[src/rtl/ucdp_afifo_rd_pack.sv]
// Read-side packer for ucdp_afifo: pops FWFT words and packs ratio_p of them,
// lane 0 first, into one registered valid/ready output word; flush closes a partial word.
module ucdp_afifo_rd_pack #(
    parameter int dwidth_p = 8,
    parameter int ratio_p  = 4,
    parameter int cwidth_p = $clog2(ratio_p + 1)
) (
    input  logic                         main_clk_i,
    input  logic                         main_rst_i,
    output logic                         fifo_rd_ena_o,
    input  logic                         fifo_rd_empty_i,
    input  logic [dwidth_p-1:0]          fifo_rd_data_i,
    input  logic                         flush_i,
    output logic                         out_valid_o,
    input  logic                         out_ready_i,
    output logic [dwidth_p*ratio_p-1:0]  out_data_o,
    output logic [cwidth_p-1:0]          out_cnt_o,
    output logic                         busy_o
);

    logic [dwidth_p-1:0]          pack_r [ratio_p];
    logic [cwidth_p-1:0]          cnt_r;
    logic                         flush_r;
    logic                         out_valid_r;
    logic [dwidth_p*ratio_p-1:0]  out_data_r;
    logic [cwidth_p-1:0]          out_cnt_r;

    logic                         slot_free;
    logic                         flush_pend;
    logic                         last;
    logic                         pop;
    logic                         full_emit;
    logic                         flush_svc;
    logic                         emit;
    logic [cwidth_p-1:0]          n;
    logic [dwidth_p*ratio_p-1:0]  emit_data;

    assign slot_free  = !out_valid_r | out_ready_i;
    assign flush_pend = flush_i | flush_r;
    assign last       = (cnt_r == cwidth_p'(ratio_p - 1));
    assign pop        = !main_rst_i & !fifo_rd_empty_i &
                        (flush_pend ? slot_free : (!last | slot_free));
    assign n          = cnt_r + cwidth_p'(pop);
    assign full_emit  = pop & last & !flush_pend;
    assign flush_svc  = flush_pend & slot_free;
    assign emit       = full_emit | (flush_svc & (n != '0));

    // Collected lanes below cnt_r, the word being popped in lane cnt_r, zeros above.
    // A full emit is the same picture with cnt_r = ratio_p-1.
    always_comb begin
        emit_data = '0;
        for (int k = 0; k < ratio_p; k++) begin
            if (cwidth_p'(k) < cnt_r) begin
                emit_data[k*dwidth_p +: dwidth_p] = pack_r[k];
            end else if ((cwidth_p'(k) == cnt_r) && pop) begin
                emit_data[k*dwidth_p +: dwidth_p] = fifo_rd_data_i;
            end
        end
    end

    always_ff @(posedge main_clk_i) begin
        if (main_rst_i) begin
            cnt_r       <= '0;
            flush_r     <= 1'b0;
            out_valid_r <= 1'b0;
            out_data_r  <= '0;
            out_cnt_r   <= '0;
            for (int k = 0; k < ratio_p; k++) begin
                pack_r[k] <= '0;
            end
        end else begin
            if (emit) begin
                out_valid_r <= 1'b1;
                out_data_r  <= emit_data;
                out_cnt_r   <= n;
                cnt_r       <= '0;
            end else begin
                if (out_ready_i) begin
                    out_valid_r <= 1'b0;
                end
                if (pop) begin
                    for (int k = 0; k < ratio_p; k++) begin
                        if (cwidth_p'(k) == cnt_r) begin
                            pack_r[k] <= fifo_rd_data_i;
                        end
                    end
                    cnt_r <= cnt_r + cwidth_p'(1);
                end
            end

            // A flush that cannot be served now is held until the slot frees.
            if (flush_svc) begin
                flush_r <= 1'b0;
            end else if (flush_pend) begin
                flush_r <= 1'b1;
            end
        end
    end

    assign fifo_rd_ena_o = pop;
    assign out_valid_o   = out_valid_r;
    assign out_data_o    = out_data_r;
    assign out_cnt_o     = out_cnt_r;
    assign busy_o        = (cnt_r != '0) | flush_pend | out_valid_r;

endmodule

[config.mk]
export PLATFORM = ihp-sg13g2
export DESIGN_NAME = ucdp_afifo_rd_pack
export DESIGN_NICKNAME = d
export VERILOG_FILES = /design/src/rtl/ucdp_afifo_rd_pack.sv
export SDC_FILE = /design/constraint.sdc
export NUM_CORES = 1
export LEC_CHECK = 0
export ABC_AREA = 1
export BUFFER_PORTS_ARGS = -buffer_cell sg13g2_buf_2
export CAP_MARGIN = 10
export CELL_PAD_IN_SITES_DETAIL_PLACEMENT = 1
export CELL_PAD_IN_SITES_GLOBAL_PLACEMENT = 2
export CORE_MARGIN = 17
export CORE_UTILIZATION = 33
export DETAILED_ROUTE_END_ITERATION = 16
export PLACE_DENSITY_LB_ADDON = 0.25
export SYNTH_ARGS = -nofsm -noshare
export SYNTH_HDL_FRONTEND = slang
export SYNTH_SLANG_ARGS = --single-unit
[constraint.sdc]
create_clock -name main_clk_i -period 1.63 [get_ports main_clk_i]
set_clock_uncertainty 0.15 [all_clocks]
set_input_delay 0.2445 -clock main_clk_i [delete_from_list [all_inputs] [get_ports main_clk_i]]
set_output_delay 0.2445 -clock main_clk_i [all_outputs]
set_load 0.05 [all_outputs]
[ihp-sg13g2_excerpts/config.mk]
# Excerpt of ihp-sg13g2/config.mk
# A value set with ?= is a default, which the design's own settings replace.
export DONT_USE_CELLS += \
sg13g2_lgcp_1 \
sg13g2_sighold \
sg13g2_slgcp_1 \
sg13g2_dfrbp_2
export IO_PLACER_V ?= Metal2
export IO_PLACER_H ?= Metal3
export CORE_MARGIN ?= 17.5
export PLACE_DENSITY ?= 0.65
export MIN_ROUTING_LAYER    ?= Metal2
export MAX_ROUTING_LAYER    ?= Metal5
[ihp-sg13g2_excerpts/tech.lef]
# Excerpt of ihp-sg13g2/lef/sg13g2_tech.lef
LAYER Metal1
  TYPE ROUTING ;
  DIRECTION HORIZONTAL ;
  PITCH 0.42 ;
  WIDTH 0.16 ;
END Metal1
LAYER Metal2
  TYPE ROUTING ;
  DIRECTION VERTICAL ;
  PITCH 0.48 ;
  WIDTH 0.20 ;
END Metal2
LAYER Metal3
  TYPE ROUTING ;
  DIRECTION HORIZONTAL ;
  PITCH 0.42 ;
  WIDTH 0.20 ;
END Metal3
LAYER Metal4
  TYPE ROUTING ;
  DIRECTION VERTICAL ;
  PITCH 0.48 ;
  WIDTH 0.20 ;
END Metal4
LAYER Metal5
  TYPE ROUTING ;
  DIRECTION HORIZONTAL ;
  PITCH 0.42 ;
  WIDTH 0.20 ;
END Metal5
# Excerpt of ihp-sg13g2/lef/sg13g2_stdcell.lef
SITE CoreSite
  CLASS CORE ;
  SIZE 0.48 BY 3.78 ;
END CoreSite
[ihp-sg13g2_excerpts/setRC.tcl]
# Excerpt of ihp-sg13g2/setRC.tcl
# kohm/um and pF/um, for estimates until the routed wires are extracted.
set_layer_rc -layer Metal2 -resistance 2.53519E-03 -capacitance 1.69121E-04
set_layer_rc -layer Metal3 -resistance 1.54329E-03 -capacitance 1.82832E-04
set_layer_rc -layer Metal4 -resistance 6.31424E-04 -capacitance 1.66454E-04
set_layer_rc -layer Metal5 -resistance 6.84051E-04 -capacitance 8.57431E-05
set_wire_rc -signal -resistance 2.07259E-03 -capacitance 1.73072E-04
set_wire_rc -clock -resistance 2.48603E-03 -capacitance 1.44812E-04
[ihp-sg13g2_excerpts/cells.lib]
/* Parts of the Liberty data used for synthesis and timing (excerpt, values as in the source).
   Cells: for some kinds of gate, the type with the most total area after synthesis (run 1). Some
   cells of the worst setup path after synthesis (run 1) are included. Some of that path's arcs have
   their delay table, in full. The other tables are samples, cut to their first index points.
   Everything else is left out. */
/* ihp-sg13g2/lib/sg13g2_stdcell_typ_1p20V_25C.lib */
library (sg13g2_stdcell_typ_1p20V_25C) {
  delay_model : table_lookup;
  capacitive_load_unit (1,pf);
  leakage_power_unit : "1pW";
  time_unit : "1ns";
  voltage_unit : "1V";
  input_threshold_pct_fall : 50;
  input_threshold_pct_rise : 50;
  nom_temperature : 25;
  nom_voltage : 1.2;
  output_threshold_pct_fall : 50;
  output_threshold_pct_rise : 50;
  slew_lower_threshold_pct_fall : 20;
  slew_lower_threshold_pct_rise : 20;
  slew_upper_threshold_pct_fall : 80;
  slew_upper_threshold_pct_rise : 80;
  operating_conditions (sg13g2_stdcell_typ_1p20V_25C) {
    process : 1;
    temperature : 25;
    voltage : 1.2;
  }
  lu_table_template (TIMING_DELAY_7x7ds1) {
    variable_1 : input_net_transition;
    variable_2 : total_output_net_capacitance;
  }
  power_lut_template (passive_POWER_7x1ds1) {
    variable_1 : input_transition_time;
  }
  cell (sg13g2_a22oi_1) {
    area : 10.8486;
    cell_leakage_power : 138.865;
    pin (Y) {
      direction : "output";
      function : "!((A1*A2)+(B1*B2))";
      max_capacitance : 0.3;
    }
    pin (A1) {
      direction : "input";
      capacitance : 0.00310361;
    }
    pin (A2) {
      direction : "input";
      capacitance : 0.00309569;
    }
    pin (B1) {
      direction : "input";
      capacitance : 0.00303787;
    }
    pin (B2) {
      direction : "input";
      capacitance : 0.00301539;
    }
  }
  cell (sg13g2_buf_4) {
    area : 14.5152;
    pin (X) {
      direction : "output";
      function : "A";
      max_capacitance : 1.2;
      timing () {
        related_pin : "A";
        timing_sense : positive_unate;
        timing_type : combinational;
        cell_rise (TIMING_DELAY_7x7ds1) {
          index_1 ("0.0186, 0.0966, 0.174, 0.3294, 0.6408, 1.263, 2.5074");
          index_2 ("0.001, 0.0936, 0.156, 0.2592, 0.432, 0.72, 1.2");
          values ( \
            "0.0708627, 0.146472, 0.190494, 0.262318, 0.382614, 0.582578, 0.915767", \
            "0.112562, 0.189354, 0.233147, 0.305124, 0.425221, 0.625319, 0.958699", \
            "0.142069, 0.221334, 0.264958, 0.336668, 0.456993, 0.657009, 0.989728", \
            "0.186016, 0.270647, 0.313167, 0.384914, 0.504516, 0.704125, 1.03711", \
            "0.250398, 0.343617, 0.387176, 0.458528, 0.576566, 0.774763, 1.10751", \
            "0.343592, 0.452729, 0.497676, 0.567669, 0.685707, 0.882699, 1.21466", \
            "0.476174, 0.609273, 0.659483, 0.731131, 0.84833, 1.04444, 1.3752" \
          );
        }
      }
    }
    pin (A) {
      direction : "input";
      capacitance : 0.00370215;
    }
  }
  cell (sg13g2_dfrbpq_1) {
    area : 48.9888;
    cell_leakage_power : 510.516;
    pin (Q) {
      direction : "output";
      function : "IQ";
      max_capacitance : 0.3;
    }
    pin (CLK) {
      direction : "input";
      capacitance : 0.00276968;
      internal_power () {
        rise_power (passive_POWER_7x1ds1) {
          index_1 ("0.0186, 0.0966, 0.174");
          values ( \
            "0.0110468, 0.0106605, 0.0106869" \
          );
        }
      }
    }
    pin (D) {
      direction : "input";
      capacitance : 0.00141962;
    }
    pin (RESET_B) {
      direction : "input";
      capacitance : 0.00508666;
    }
    ff (IQ,IQN) {
      clear : "RESET_B'";
      clocked_on : "CLK";
      next_state : "D";
    }
  }
  cell (sg13g2_nand2_1) {
    area : 7.2576;
    cell_leakage_power : 81.2456;
    pin (Y) {
      direction : "output";
      function : "!(A*B)";
      max_capacitance : 0.3;
    }
    pin (A) {
      direction : "input";
      capacitance : 0.00288593;
    }
    pin (B) {
      direction : "input";
      capacitance : 0.00297812;
    }
  }
  cell (sg13g2_nand2_2) {
    area : 10.8864;
    pin (Y) {
      direction : "output";
      function : "!(A*B)";
      max_capacitance : 0.6;
      timing () {
        related_pin : "B";
        timing_sense : negative_unate;
        timing_type : combinational;
        cell_fall (TIMING_DELAY_7x7ds1) {
          index_1 ("0.0186, 0.0966, 0.174, 0.3294, 0.6408, 1.263, 2.5074");
          index_2 ("0.001, 0.0468, 0.078, 0.1296, 0.216, 0.36, 0.6");
          values ( \
            "0.0335398, 0.133185, 0.199677, 0.309473, 0.493418, 0.799786, 1.31017", \
            "0.0573555, 0.170153, 0.237361, 0.347459, 0.53152, 0.838136, 1.34871", \
            "0.0707263, 0.201703, 0.271956, 0.383336, 0.567648, 0.874229, 1.38559", \
            "0.0874377, 0.253501, 0.332187, 0.450887, 0.638709, 0.946017, 1.45676", \
            "0.109149, 0.33448, 0.431088, 0.567201, 0.771483, 1.08904, 1.60204", \
            "0.141235, 0.454795, 0.580609, 0.752435, 0.993675, 1.34648, 1.8855", \
            "0.190172, 0.620193, 0.797667, 1.02807, 1.33693, 1.76615, 2.37824" \
          );
        }
      }
    }
    pin (A) {
      direction : "input";
      capacitance : 0.00559162;
    }
    pin (B) {
      direction : "input";
      capacitance : 0.00571313;
    }
  }
  cell (sg13g2_nor2_1) {
    area : 7.2576;
    cell_leakage_power : 82.9235;
    pin (Y) {
      direction : "output";
      function : "!(A+B)";
      max_capacitance : 0.3;
    }
    pin (A) {
      direction : "input";
      capacitance : 0.00304068;
    }
    pin (B) {
      direction : "input";
      capacitance : 0.00291906;
    }
  }
  cell (sg13g2_nor2_2) {
    area : 10.8864;
    pin (Y) {
      direction : "output";
      function : "!(A+B)";
      max_capacitance : 0.3;
      timing () {
        related_pin : "A";
        timing_sense : negative_unate;
        timing_type : combinational;
        cell_fall (TIMING_DELAY_7x7ds1) {
          index_1 ("0.0186, 0.0966, 0.174, 0.3294, 0.6408, 1.263, 2.5074");
          index_2 ("0.001, 0.0234, 0.039, 0.0648, 0.108, 0.18, 0.3");
          values ( \
            "0.0236448, 0.0508169, 0.0683908, 0.097183, 0.145152, 0.224997, 0.357875", \
            "0.0488899, 0.091966, 0.11369, 0.145627, 0.195128, 0.275196, 0.407952", \
            "0.0630889, 0.119788, 0.147083, 0.184969, 0.24015, 0.323685, 0.457255", \
            "0.0821447, 0.160538, 0.196736, 0.246165, 0.313683, 0.409898, 0.552432", \
            "0.107761, 0.21851, 0.269656, 0.336558, 0.427792, 0.549322, 0.718819", \
            "0.140389, 0.295625, 0.369342, 0.466302, 0.592059, 0.759088, 0.979223", \
            "0.180284, 0.392225, 0.497334, 0.637543, 0.821696, 1.05597, 1.36156" \
          );
        }
      }
    }
    pin (A) {
      direction : "input";
      capacitance : 0.00580332;
    }
    pin (B) {
      direction : "input";
      capacitance : 0.00560432;
    }
  }
}
# After elaboration in Yosys (flattened, before gate mapping)
# Memory sizes are Yosys's and may differ from the RTL's.
# Cells that the tools add are included.
# Widths: inputs -> output; s select.
# totals
ff_bits	40
mem_bits_rw	32
input_bits	13
output_inout_bits	38
elab_cells	84
mem_count	1
# memory_table
memory	words	width	rd	rd_clocked_by_memory_dff	write_ports	line	rtl
pack_r	4	8	4	0	4	21	logic [dwidth_p-1:0] pack_r [ratio_p];
# op_classes
addsub	2
order_cmp	4
n_eq_ne	4
mux	37
bitwise_logic	16
reduce_logical	15
# op_table
op	count
$mux 8	12
$mux 1	25
$or 1x1->1	10
$and 1x1->1	6
$eq 2x3->1 const A	2
$lt 1x3->1 const A	2
$lt 2x3->1 const A	2
$reduce_bool 3->1	2
$logic_not 1->1	5
$logic_and 1x1->1	4
$reduce_or 2->1	2
$add 3x1->3	1
$add 3x1->3 const B	1
$eq 1x3->1 const A	1
$eq 3x2->1 const B	1
$logic_not 3->1	1
$reduce_bool 2->1	1

# Depth between registers and ports, before layout
# Gate-level depths: netlist (run 1).
# logic_depth
ltp_word	13
mapped_depth	16

# Worst setup path after synthesis (run 1)
# OpenSTA, ideal clock, no wires.
# synth_timing
path_kind	register -> register
from	register out_valid_r, in the netlist out_valid_o
to	register out_data_r[19], in the netlist out_data_o[19]
setup_time_ps	119
arrival_time_ps	1405
slack_ps	-43
stages_incl_launch_ff	15
path_buffers	2
synth_period_minus_slack_ps	1673
cell_sequence	dfrbpq_1 > inv_1 > nor2_1 > nand2_2 > nand2_2 > inv_2 > nor2_1 > nor2_2 > nand2_1 > nand2_2 > nand2_2 > buf_8 > buf_4 > nand3_1 > nand2_2
# synth_between
elab_chain_len	9
# synth_lines
element	line	rtl
start: declaration	24	logic out_valid_r;
start signal: assignment	65	out_valid_r <= 1'b0;
start signal: assignment	73	out_valid_r <= 1'b1;
start signal: assignment	79	out_valid_r <= 1'b0;
$logic_not 1->1 (*)	38	assign slot_free = !out_valid_r | out_ready_i;
$or 1x1->1 (*)	38	
$or 1x1->1	42	(flush_pend ? slot_free : (!last | slot_free));
$mux 1 (*)	42	
$and 1x1->1 (*)	41	assign pop = !main_rst_i & !fifo_rd_empty_i &
via fifo_rd_ena_o	10	output logic fifo_rd_ena_o,
$add 3x1->3	43	assign n = cnt_r + cwidth_p'(pop);
$reduce_bool 3->1	46	assign emit = full_emit | (flush_svc & (n != '0));
$and 1x1->1	46	
$or 1x1->1	46	
end signal: assignment	74	out_data_r <= emit_data;
end: declaration	25	logic [dwidth_p*ratio_p-1:0] out_data_r;
# Mark *: on every way through the listed nets, which the timed path passes. The rest lies on a longest branch.
# A chain may end at the register's enable or synchronous reset.

# Final worst setup path (run 1)
# layout_timing
from	register cnt_r[2]
to	register out_data_r[19], in the netlist out_data_o[19]
# layout_between
elab_chain_len	9
# layout_lines
element	line	rtl
start: declaration	22	logic [cwidth_p-1:0] cnt_r;
start signal: assignment	87	cnt_r <= cnt_r + cwidth_p'(1);
$eq 3x2->1	40	assign last = (cnt_r == cwidth_p'(ratio_p - 1));
$logic_not 1->1	42	
$or 1x1->1	42	
$mux 1	42	
$and 1x1->1	41	
$add 3x1->3	43	
$reduce_bool 3->1	46	
$and 1x1->1	46	
$or 1x1->1	46	
# Several ways; a longest one is shown, not always the timed one.

# The excerpt's cells in the synthesized netlist (run 1)
# synth_cell_usage
cell	count	area_um2
dfrbpq_1	64	3135.3
nand2_1	90	653.2
nand2_2	25	272.2
a22oi_1	16	173.6
nor2_1	21	152.4
nor2_2	5	54.4
buf_4	1	14.5
other types (16)	130	1195.7
total	352	5651.3

# Slew, load and delay along the worst setup path after synthesis (run 1)
# OpenSTA, ideal clock, no wires.
# synth_path_start
path_kind	register -> register
launch_clock_arrival_ns	0.0000
# synth_arcs
cell	arc	edges	in_slew_ns	load_cap_pF	arc_delay_ns
dfrbpq_1	CLK -> Q	rise -> rise	0.0000	0.0529	0.2946
inv_1	A -> Y	rise -> fall	0.2214	0.0058	0.0785
nor2_1	B -> Y	fall -> rise	0.0578	0.0119	0.1142
nand2_2	B -> Y	rise -> fall	0.1194	0.0112	0.0876
nand2_2	A -> Y	fall -> rise	0.0554	0.0318	0.0814
inv_2	A -> Y	rise -> fall	0.0802	0.0557	0.1182
nor2_1	B -> Y	fall -> rise	0.0976	0.0058	0.0893
nor2_2	A -> Y	rise -> fall	0.0793	0.0081	0.0559
nand2_1	B -> Y	fall -> rise	0.0354	0.0057	0.0462
nand2_2	A -> Y	rise -> fall	0.0395	0.0140	0.0636
nand2_2	A -> Y	fall -> rise	0.0578	0.0145	0.0528
buf_8	A -> X	rise -> rise	0.0581	0.0454	0.0925
buf_4	A -> X	rise -> rise	0.0374	0.0292	0.1040
nand3_1	A -> Y	rise -> fall	0.0465	0.0055	0.0811
nand2_2	B -> Y	fall -> rise	0.0821	0.0014	0.0450
# synth_path_end
arrival_time_ns	1.4048
required_ns	1.3613
slack_ns	-0.0434

==> flow_metrics.py, run 1 <==
metrics = {
    "timing": {
        "period_share_pct": 96.1,
        "hold_viol_final": 0,
        "setup_tns_ns": 0,
        "slew_headroom_pct": 84.2,
        "slew_violations": 0,
        "worst_pin_slew_ns": 0.397,
        "max_freq_ghz": 0.639,
        "rsz0062_at_grt": "yes",
        "fanout_violations": 1,
        "finalSetupViolCount": 0,
        "finalWorstPathRequiredPeriod_ns": 1.57,
    },
    "place": {
        "portBuffers": 50,
        "gp_congestion": 0.462,
        "dp_hpwl_um": 9270,
        "place_inst": 492,
    },
    "min_path": {
        "min_to": "pack_r[2][6]",
        "min_from": "fifo_rd_data_i[6]",
        "hp-class": "in2reg",
        "holdPathStages": 3,
    },
    "floorplanning": {
        "chipHeight_um": 165,
        "start_util_pct": 33.7,
        "coreArea_um2": 16800,
        "io_pins": 51,
        "dieArea_um2": 27200,
        "tap_cells": 0,
        "die_w_um": 165,
        "rows": 34,
    },
    "yosys": {
        "yosys.area.top_type_share_pct": 55.5,
        "synthCells": 352,
        "synth_area_leaders": "dfrbpq_1 (55%), nand2_1 (12%), nand3_1 (6.6%)",
        "synth_largest_area_cell": "dfrbpq_1",
        "synth_warnings": 1,
        "synth_common_cells": "nand2_1 (90), dfrbpq_1 (64), nand3_1 (41)",
        "synth.distinct_cells": 23,
        "ys_ff_latch": 64,
        "ys_seq_area_share_pct": 55.5,
        "synth_top_flop_cell": "dfrbpq_1",
        "synth.most_common_cell": "nand2_1",
        "syn-mean-instance-area_um2": 16.1,
        "syn-cell-area_um2": 5650,
    },
    "routing": {
        "wl_metal3_um": 5090,
        "post_drt_wl_per_cell_um": 22.6,
        "metal4_length_um": 77,
        "antenna_left": 0,
        "first_pass_iters": 4,
        "totalWireLength_um": 12300,
        "wl_metal2_um": 7070,
        "drtIter0Drc": 109,
        "drc": 0,
        "viasPerCell": 4.92,
        "vias": 2665,
    },
    "worst_setup_path": {
        "r2r_slack_ns": 0.06,
        "path_max_fanout": 8,
        "critPathKind": "reg2reg",
        "critical_path_required_ns": 1.69,
        "startpoint_type": "register",
        "reg2reg_from": "cnt_r[2]",
        "r2r_end": "out_data_o[19]",
        "end_kind": "register",
        "worst-r2r-cell-count": 12,
        "cp_data_arrival_time_ns": 1.63,
    },
    "global_routing": {
        "antenna_found_initial": 0,
        "track_usage_pct": 6.39,
        "grt_pass1_wl_um": 19300,
        "grt_max_degree": 17,
        "grt_pass1_vias": 2963,
        "overflow": 0,
    },
    "clock_network": {
        "cts_tree": "done",
        "htreeDepth": 4,
        "clk_pin_slew_ns": 0.03,
        "numCtsBuffers": 17,
        "insertion_delay_ns": 0.33,
        "root_buffer": "buf_4",
        "clock_sinks": 64,
        "clockBufferDepth": 2,
    },
    "status": {
        "status": "finished, violations left",
        "violations": "max-fanout violations",
    },
    "final_layout": {
        "area_growth_pct": 35.9,
        "layout-drive-gt1-share_pct": 28.4,
        "insertedDiodeCount": 0,
        "stdcell_count": 542,
        "post-route-util_pct": 45.8,
        "fin_nets": 542,
    },
    "run": {
        "drv_cap": 0,
    },
    "power_and_ir_drop": {
        "leakagePower_nw": 558,
        "p_per_area_nw_per_um2": 511,
        "ir_worst_vdd_uv": 5810,
        "total_power_w": 0.00392,
    },
}
==> report_power, final <==
part | internal [W] | switching (W) | total [W]
Clock | 0.000842 | 0.000476 | 0.00132
Combinational | 0.000140 | 0.000237 | 0.000377
Sequential | 0.00221 | 0.0000192 | 0.00222
Total | 0.00319 | 0.000732 | 0.00392
==> metrics by stage <==
step           instance area (um^2)  hold WS [ns]  setup slack, ns
2_1_floorplan                  6110         0.120           0.0497
3_3_place_gp                   6750         0.126         -0.00150
3_5_place_dp                   6750         0.130          -0.0730
4_1_cts                        7330       0.00268          0.00888
5_1_grt                        7680       0.00602          -0.0616
6_report                       7680        0.0178           0.0642
==> layer usage <==
layer / share of wire, % / global-route usage, % / up-vias
Metal5: 0.26 / 0 / -
Metal4: 0.63 / 0.0677 / 2
Metal3: 41 / 9.98 / 13
Metal2: 58 / 16.2 / 1150
Metal1: - / - / 1500
==> placed cells by master (no fill, tap or decap) <==
cell	netlist	layout
dfrbpq_2	0	1
inv_4	1	3
buf_8	5	26
nor2_1	21	18
nor3_1	15	8
a21oi_2	0	1
o21ai_1	9	9
dfrbpq_1	64	63
dlygate4sd3_1	0	6
buf_4	1	4
nand2b_1	3	3
a21oi_1	6	5
nor3_2	1	8
a22oi_1	16	16
inv_2	4	5
xor2_1	1	1
buf_1	5	45
nand3_1	41	41
nand2_1	90	80
nor2_2	5	8
nor2b_2	0	2
tiehi	1	64
buf_2	3	60
nand2_2	25	35
inv_1	18	15
nor2b_1	16	14
nor4_2	1	1
==> state kept, by name, indices dropped and copies added, names as in the netlist <==
register,flops
pack_r,24
out_valid_o,1
out_data_o,32
flush_r,1
out_cnt_o,3
cnt_r,3
==> worst max path at each step <==
stage                         from  slack [ns]  cells after the start              to
after global routing      cnt_r[2]       -0.06                     12  out_data_o[20]
after global placement     flush_i      -0.002                     12  out_data_o[19]
after floorplan            flush_i        0.05                     14  out_data_o[19]
after CTS                 cnt_r[2]       0.009                     16   out_data_o[5]
final                     cnt_r[2]        0.06                     12  out_data_o[19]
after detailed placement   flush_i       -0.07                     16   out_data_o[5]
==> cells by family (layout without fill, tap and decap cells) <==
kind of cell           after synthesis  in the layout  share of synthesized area [%]
AND/OR/NAND/NOR                    218            218                           32.7
flip-flops                          64             64                           55.5
buffers and inverters               37            164                           5.91
AO/OA/AOI/OAI                       31             31                           5.48
other                                1             64                          0.128
XOR/XNOR                             1              1                          0.257
==> layout make-up <==
type	count	area, um^2
inverter	23	151
tie	64	464
timing repair buffer	109	1140
fill	1213	9100
clock buffer	32	501
multi-input combinational	250	2290
sequential	64	3140
==> what timing repair did <==
action                                  4_1_cts  5_1_grt
hold buffers                                  3        3
hold endpoints to repair                      3        3
gates resized for setup                       3       44
pin swaps                                     0       20
endpoints found under the setup margin       16       64
setup buffers                                 2       10
==> critical path, stage by stage (launching register included) <==
cell and delay, ns:
dfrbpq_1 0.19, inv_2 0.03, nand3_1 0.06, nand2_2 0.06
nand2_2 0.05, nand2_2 0.14, buf_8 0.12, nor4_2 0.19
buf_4 0.18, nand2_1 0.05, o21ai_1 0.05, nand3_1 0.12
nand2_2 0.05
Power figures use the tool's default switching activity.
==> run 2: changes to the inputs <==
--- a/config.mk
+++ b/config.mk
@@ -5,13 +5,12 @@
 export SDC_FILE = /design/constraint.sdc
 export NUM_CORES = 1
 export LEC_CHECK = 0
-export ABC_AREA = 1
 export BUFFER_PORTS_ARGS = -buffer_cell sg13g2_buf_2
 export CAP_MARGIN = 10
 export CELL_PAD_IN_SITES_DETAIL_PLACEMENT = 1
 export CELL_PAD_IN_SITES_GLOBAL_PLACEMENT = 2
 export CORE_MARGIN = 17
-export CORE_UTILIZATION = 33
+export CORE_UTILIZATION = 35
 export DETAILED_ROUTE_END_ITERATION = 16
 export PLACE_DENSITY_LB_ADDON = 0.25
 export SYNTH_ARGS = -nofsm -noshare
==> run 2 against run 1 <==
The run still ends with max-fanout violations unresolved. Power fell by 9.7%. Via count fell by 10%. Clock power fell by 11%. Maximum frequency rose by 5.0%. Critical endpoint is now fifo_rd_ena_o.
==> flow_metrics.py, run 2 <==
metrics = {
    "status": {
        "status": "finished, violations left",
        "violations": "max-fanout violations",
    },
    "clock_network": {
        "root_buffer": "buf_4",
        "numCtsBuffers": 17,
        "hold_buffers": 0,
        "clk_pin_slew_ns": 0.03,
        "clock_sinks": 64,
        "cts.repair_timing.setup_buffer_count": 0,
        "clockBufferDepth": 2,
        "insertion_delay_ns": 0.33,
        "htreeDepth": 4,
        "cts_tree": "done",
        "ctsResizeCount": 0,
    },
    "place": {
        "place_area_um2": 6560,
        "dp_hpwl_um": 8610,
        "portBuffers": 50,
        "gp_congestion": 0.473,
    },
    "timing": {
        "period_share_pct": 91.5,
        "rsz0062_at_grt": "no",
        "setup_tns_ns": 0,
        "slew_violations": 0,
        "fanout_violations": 1,
        "slew_headroom_pct": 89.9,
        "hold_viol_final": 0,
        "finalSetupViolCount": 0,
        "worst_pin_slew_ns": 0.252,
        "max_freq_ghz": 0.670,
        "finalWorstPathRequiredPeriod_ns": 1.49,
    },
    "yosys": {
        "synth_top_flop_cell": "dfrbpq_1",
        "synth_largest_area_cell": "dfrbpq_1",
        "synth.distinct_cells": 28,
        "ys_seq_area_share_pct": 56.0,
        "synthCells": 292,
        "synth_common_cells": "dfrbpq_1 (64), nor2b_1 (28), a21o_1 (26)",
        "synth_area_leaders": "dfrbpq_1 (56%), mux2_1 (7.8%), a21o_1 (5.9%)",
        "ys_ff_latch": 64,
        "synth_warnings": 1,
        "synth.most_common_cell": "dfrbpq_1",
        "syn-cell-area_um2": 5600,
        "syn-mean-instance-area_um2": 19.2,
        "yosys.area.top_type_share_pct": 56.0,
    },
    "worst_setup_path": {
        "r2r_end": "out_data_o[18]",
        "startpoint": "flush_r",
        "worst-r2r-cell-count": 7,
        "path_max_fanout": 8,
        "endpoint": "fifo_rd_ena_o",
        "startpoint_type": "register",
        "cp_data_arrival_time_ns": 1.10,
        "critPathKind": "reg2out",
        "r2r_slack_ns": 0.14,
        "critical_path_required_ns": 1.24,
        "end_kind": "output port",
        "reg2reg_from": "cnt_r[0]",
    },
    "final_layout": {
        "seq_area_um2": 3140,
        "most-common-layout-cells": "dfrbpq_1 (64), tiehi (64), buf_2 (51)",
        "fin_nets": 448,
        "multi_input_area_um2": 2230,
        "largest_reg_flops": 32,
        "area_growth_pct": 24.2,
        "insertedDiodeCount": 0,
        "fin_area_um2": 6960,
        "layout-drive-gt1-share_pct": 17.8,
        "nFillCells": 1049,
    },
    "power_and_ir_drop": {
        "p_per_area_nw_per_um2": 509,
        "total_power_w": 0.00354,
        "ir_worst_vdd_uv": 4070,
        "leakagePower_nw": 508,
    },
    "global_routing": {
        "track_usage_pct": 6.28,
        "grt_pass1_vias": 2737,
        "antenna_found_initial": 0,
        "grt_max_degree": 17,
        "grt_pass1_wl_um": 18000,
        "overflow": 0,
    },
    "routing": {
        "post_drt_wl_per_cell_um": 26.3,
        "totalWireLength_um": 11400,
        "first_pass_iters": 4,
        "antenna_left": 0,
        "viasPerCell": 5.52,
        "drtIter0Drc": 82,
        "drc": 0,
        "vias": 2390,
    },
    "floorplanning": {
        "start_util_pct": 36.8,
        "coreArea_um2": 15200,
        "chipHeight_um": 160,
        "io_pins": 51,
        "rows": 32,
        "die_w_um": 160,
        "tap_cells": 0,
        "dieArea_um2": 25800,
    },
    "min_path": {
        "hp-class": "in2reg",
    },
    "run": {
        "drv_cap": 0,
    },
}
## run 2: changes by cell type after synthesis, moves of 16 or more
cell     previous run  this run
nor2_1             21         5
mux2_1              0        24
nand3_1            41        11
a21o_1              0        26
inv_1              18         1
nand2_2            25         1
nand2_1            90        19
## run 2: cells by family (layout without fill, tap and decap cells)
logic type             after synthesis  after routing  synth area share [%]
muxes                               24             24                  7.78
AOI/OAI and AO/OA                   70             70                  13.4
DFF                                 64             64                  56.0
other                                1             64                 0.130
buffers and inverters               23            101                  4.15
and+or+nand+nor                    110            110                  18.5
## run 2: worst max-delay path, stage by stage, from the launching register on
cell and delay [ns]:
dfrbpq_1 0.18, nor2_2 0.06, buf_1 0.18, o21ai_1 0.09
a21oi_1 0.10, buf_2 0.16
## run 2: per-stage QoR
| stage | std cells | hold WS [ns] | setup WS [ns] | util [%] |
|---|---|---|---|---|
| floorplan | 355 | 0.169 | 0.237 | - |
| global placement | 416 | 0.138 | 0.125 | 43.1 |
| detailed placement | 416 | 0.142 | 0.0839 | 43.1 |
| CTS | 433 | 0.0150 | 0.0685 | 45.7 |
| global route | 433 | 0.0159 | 0.00133 | 45.7 |
| finish | 433 | 0.0293 | 0.139 | 45.7 |
## run 2: how the worst min path moves through the flow
stage               cells after the start              start        endpoint  slack (ns)
global placement                        2     out_data_o[10]  out_data_o[10]        0.14
floorplan                               2       pack_r[1][2]  out_data_o[10]        0.17
global route                            2  fifo_rd_data_i[3]    pack_r[1][3]        0.02
CTS                                     2  fifo_rd_data_i[0]    pack_r[1][0]        0.02
detailed placement                      2     out_data_o[15]  out_data_o[15]        0.14
finish                                  2  fifo_rd_data_i[0]    pack_r[1][0]        0.03
## run 2: layout make-up
| class | count | share of cell area, % |
|---|---|---|
| Inverter | 1 | 0.0782 |
| Clock buffer | 17 | 5.63 |
| Sequential cell | 64 | 45.1 |
| Timing Repair Buffer | 83 | 10.5 |
| Multi-Input combinational cell | 204 | 32.1 |
| Tie cell | 64 | 6.68 |
## run 2: report_power, final
part           switching, W  internal [W]
logic              0.000134     0.0000702
clock network      0.000430      0.000737
registers        0.00000950       0.00216
total              0.000574       0.00297
## run 2: per-layer routing
layer / global-route usage, % / routed length, um / vias up
Metal5: 0 / 0 / -
Metal3: 10.8 / 5560 / 9
Metal2: 14.7 / 5730 / 1079
Metal4: 0 / 78 / 0
Metal1: - / - / 1302
==> run 3: changes to the inputs <==
--- a/config.mk
+++ b/config.mk
@@ -9,10 +9,11 @@
 export CAP_MARGIN = 10
 export CELL_PAD_IN_SITES_DETAIL_PLACEMENT = 1
 export CELL_PAD_IN_SITES_GLOBAL_PLACEMENT = 2
-export CORE_MARGIN = 17
+export CORE_MARGIN = 20
 export CORE_UTILIZATION = 35
 export DETAILED_ROUTE_END_ITERATION = 16
 export PLACE_DENSITY_LB_ADDON = 0.25
+export SKIP_LAST_GASP = 1
 export SYNTH_ARGS = -nofsm -noshare
 export SYNTH_HDL_FRONTEND = slang
 export SYNTH_SLANG_ARGS = --single-unit
==> run 3 against run 2 <==
Hold slack gained 0.0066 ns. Final area increased by 0.39%. Setup slack worse by 0.043 ns. The run still ends with max-fanout violations unresolved. Via count increased by 2.2%. First-iteration DRC count grew 7.3%. Die area rose by 7.6%. Largest cell class unchanged. Register-to-register slack got worse by 0.04 ns. Power grew 0.23%. Utilization is essentially flat. Non-clock buffer count fell by 2. Clock power about the same. Combinational power up 4%.
==> flow_metrics.py, run 3 (synthesis gave the netlist of run 2 again) <==
metrics = {
    "power_and_ir_drop": {
        "ir_worst_vdd_uv": 12200,
        "p_per_area_nw_per_um2": 508,
        "total_power_w": 0.00355,
        "seqPwrFrac_pct": 61.1,
        "clkPwrFrac_pct": 32.8,
        "comb_power_share_pct": 6.0,
        "sw_frac_of_total_pct": 16.2,
        "switchingPower_w": 0.000575,
        "leakagePower_nw": 519,
        "p_int_w": 0.00297,
    },
    "place": {
        "gp_congestion": 0.508,
        "portBuffers": 50,
        "dp_hpwl_um": 8910,
    },
    "timing": {
        "finalSetupViolCount": 0,
        "worst_pin_slew_ns": 0.280,
        "hold_viol_final": 0,
        "rsz0062_at_grt": "yes",
        "slew_headroom_pct": 88.8,
        "hold_slack_ns": 0.0359,
        "slew_violations": 0,
        "fanout_violations": 1,
        "period_share_pct": 94.1,
        "max_freq_ghz": 0.652,
        "finalWorstPathRequiredPeriod_ns": 1.53,
    },
    "clock_network": {
        "cts_tree": "done",
        "numCtsBuffers": 17,
        "hold_buffers": 0,
        "insertion_delay_ns": 0.33,
        "clk_pin_slew_ns": 0.03,
        "root_buffer": "buf_4",
        "clock_sinks": 64,
        "htreeDepth": 4,
        "clockBufferDepth": 2,
    },
    "global_routing": {
        "grt_max_degree": 17,
        "antenna_found_initial": 0,
        "overflow": 0,
        "grt_pass1_wl_um": 18600,
        "grt_pass1_vias": 2705,
        "track_usage_pct": 5.96,
    },
    "routing": {
        "post_drt_wl_per_cell_um": 27.5,
        "drc": 0,
        "totalWireLength_um": 11800,
        "wl_metal2_um": 6300,
        "viasPerCell": 5.67,
        "wl_metal3_um": 5330,
        "vias": 2443,
        "antenna_left": 0,
        "drtIter0Drc": 88,
        "first_pass_iters": 4,
        "metal4_length_um": 189,
    },
    "floorplanning": {
        "dieArea_um2": 27700,
        "io_pins": 51,
        "tap_cells": 0,
        "start_util_pct": 36.7,
        "rows": 32,
        "coreArea_um2": 15300,
        "die_w_um": 166,
        "chipHeight_um": 166,
    },
    "worst_setup_path": {
        "critical_path_required_ns": 1.69,
        "slowest_stage": "dfrbpq_1",
        "path_max_fanout": 8,
        "critPathTopFamily": "compound AO/OA/AOI/OAI gates",
        "end_kind": "register",
        "cp_slowest_stage_delay_ns": 0.27,
        "cp_data_arrival_time_ns": 1.60,
        "critical_path_buf_inv_count": 2,
        "crit_chain": "nand2_2 -> o21ai_1 -> nand4_1 -> buf_2 -> buf_1 -> a21oi_1 -> a21o_1",
        "critPathKind": "reg2reg",
        "startpoint_type": "register",
    },
    "final_layout": {
        "most-common-layout-cells": "dfrbpq_1 (64), tiehi (64), buf_2 (52)",
        "area_growth_pct": 24.7,
        "insertedDiodeCount": 0,
        "fin_nets": 446,
        "post-route-util_pct": 45.7,
        "layout-drive-gt1-share_pct": 18.8,
        "largest_reg_flops": 32,
    },
    "run": {
        "drv_cap": 0,
    },
    "status": {
        "status": "finished, violations left",
        "violations": "max-fanout violations",
    },
    "min_path": {
        "hp-class": "in2reg",
    },
}
==> run 3: metrics by stage <==
| step | worst slack (ns) | setup TNS (ns) | area (um^2) | std cells |
|---|---|---|---|---|
| after detailed placement | 0.0371 | 0 | 6580 | 413 |
| after CTS | 0.0726 | 0 | 6970 | 430 |
| final | 0.0958 | 0 | 6980 | 431 |
| after global routing | -0.0182 | -0.0182 | 6980 | 431 |
| after global placement | 0.106 | 0 | 6580 | 413 |
| after floorplan | 0.237 | 0 | 6060 | 355 |
==> run 3: per-layer routing <==
| layer | part of all wire (%) | track usage [%] |
|---|---|---|
| Metal5 | 0.093 | 0 |
| Metal4 | 1.6 | 0 |
| Metal3 | 45 | 9.80 |
| Metal2 | 53 | 14.6 |
==> run 3: timing repair <==
item,4_1_cts,5_1_grt
setup buffers,0,1
setup endpoints to repair,0,23
gates resized for setup,0,1
==> run 3: worst reg2reg max path: stages (launching register included) <==
cell      delay [ns]
dfrbpq_1        0.27
nand2_2         0.14
o21ai_1         0.15
nand4_1         0.17
buf_2           0.16
buf_1           0.16
a21oi_1         0.12
a21o_1          0.10
==> run 3: power by group through the flow <==
stage | logic (W) | registers (W) | clock network, W
4_1_cts | 0.000214 | 0.00217 | 0.00120
3_5_place_dp | 0.000213 | 0.00219 | 0
3_3_place_gp | 0.000211 | 0.00219 | 0
5_1_grt | 0.000236 | 0.00217 | 0.00126
6_report | 0.000214 | 0.00217 | 0.00117
2_1_floorplan | 0.000122 | 0.00220 | 0
==> run 3: path summary, 6_finish.rpt <==
| check | depth (start not counted) | slack, ns | start | to |
|---|---|---|---|---|
| worst max-delay path | 7 | 0.1 | cnt_r[1] | out_data_o[7] |
| worst min-delay path | 2 | 0.04 | fifo_rd_data_i[3] | pack_r[0][3] |
| worst max register to register | 7 | 0.1 | cnt_r[1] | out_data_o[7] |
| worst min register to register | 2 | 0.15 | out_data_o[9] | out_data_o[9] |
==> run 3: final cells by class <==
| type | count | area, um^2 |
|---|---|---|
| Fill cell | 1033 | 8290 |
| Sequential cell | 64 | 3140 |
| Multi-Input combinational cell | 204 | 2230 |
| Timing Repair Buffer | 81 | 755 |
| Tie cell | 64 | 464 |
| Clock buffer | 17 | 392 |
| Inverter | 1 | 5.44 |
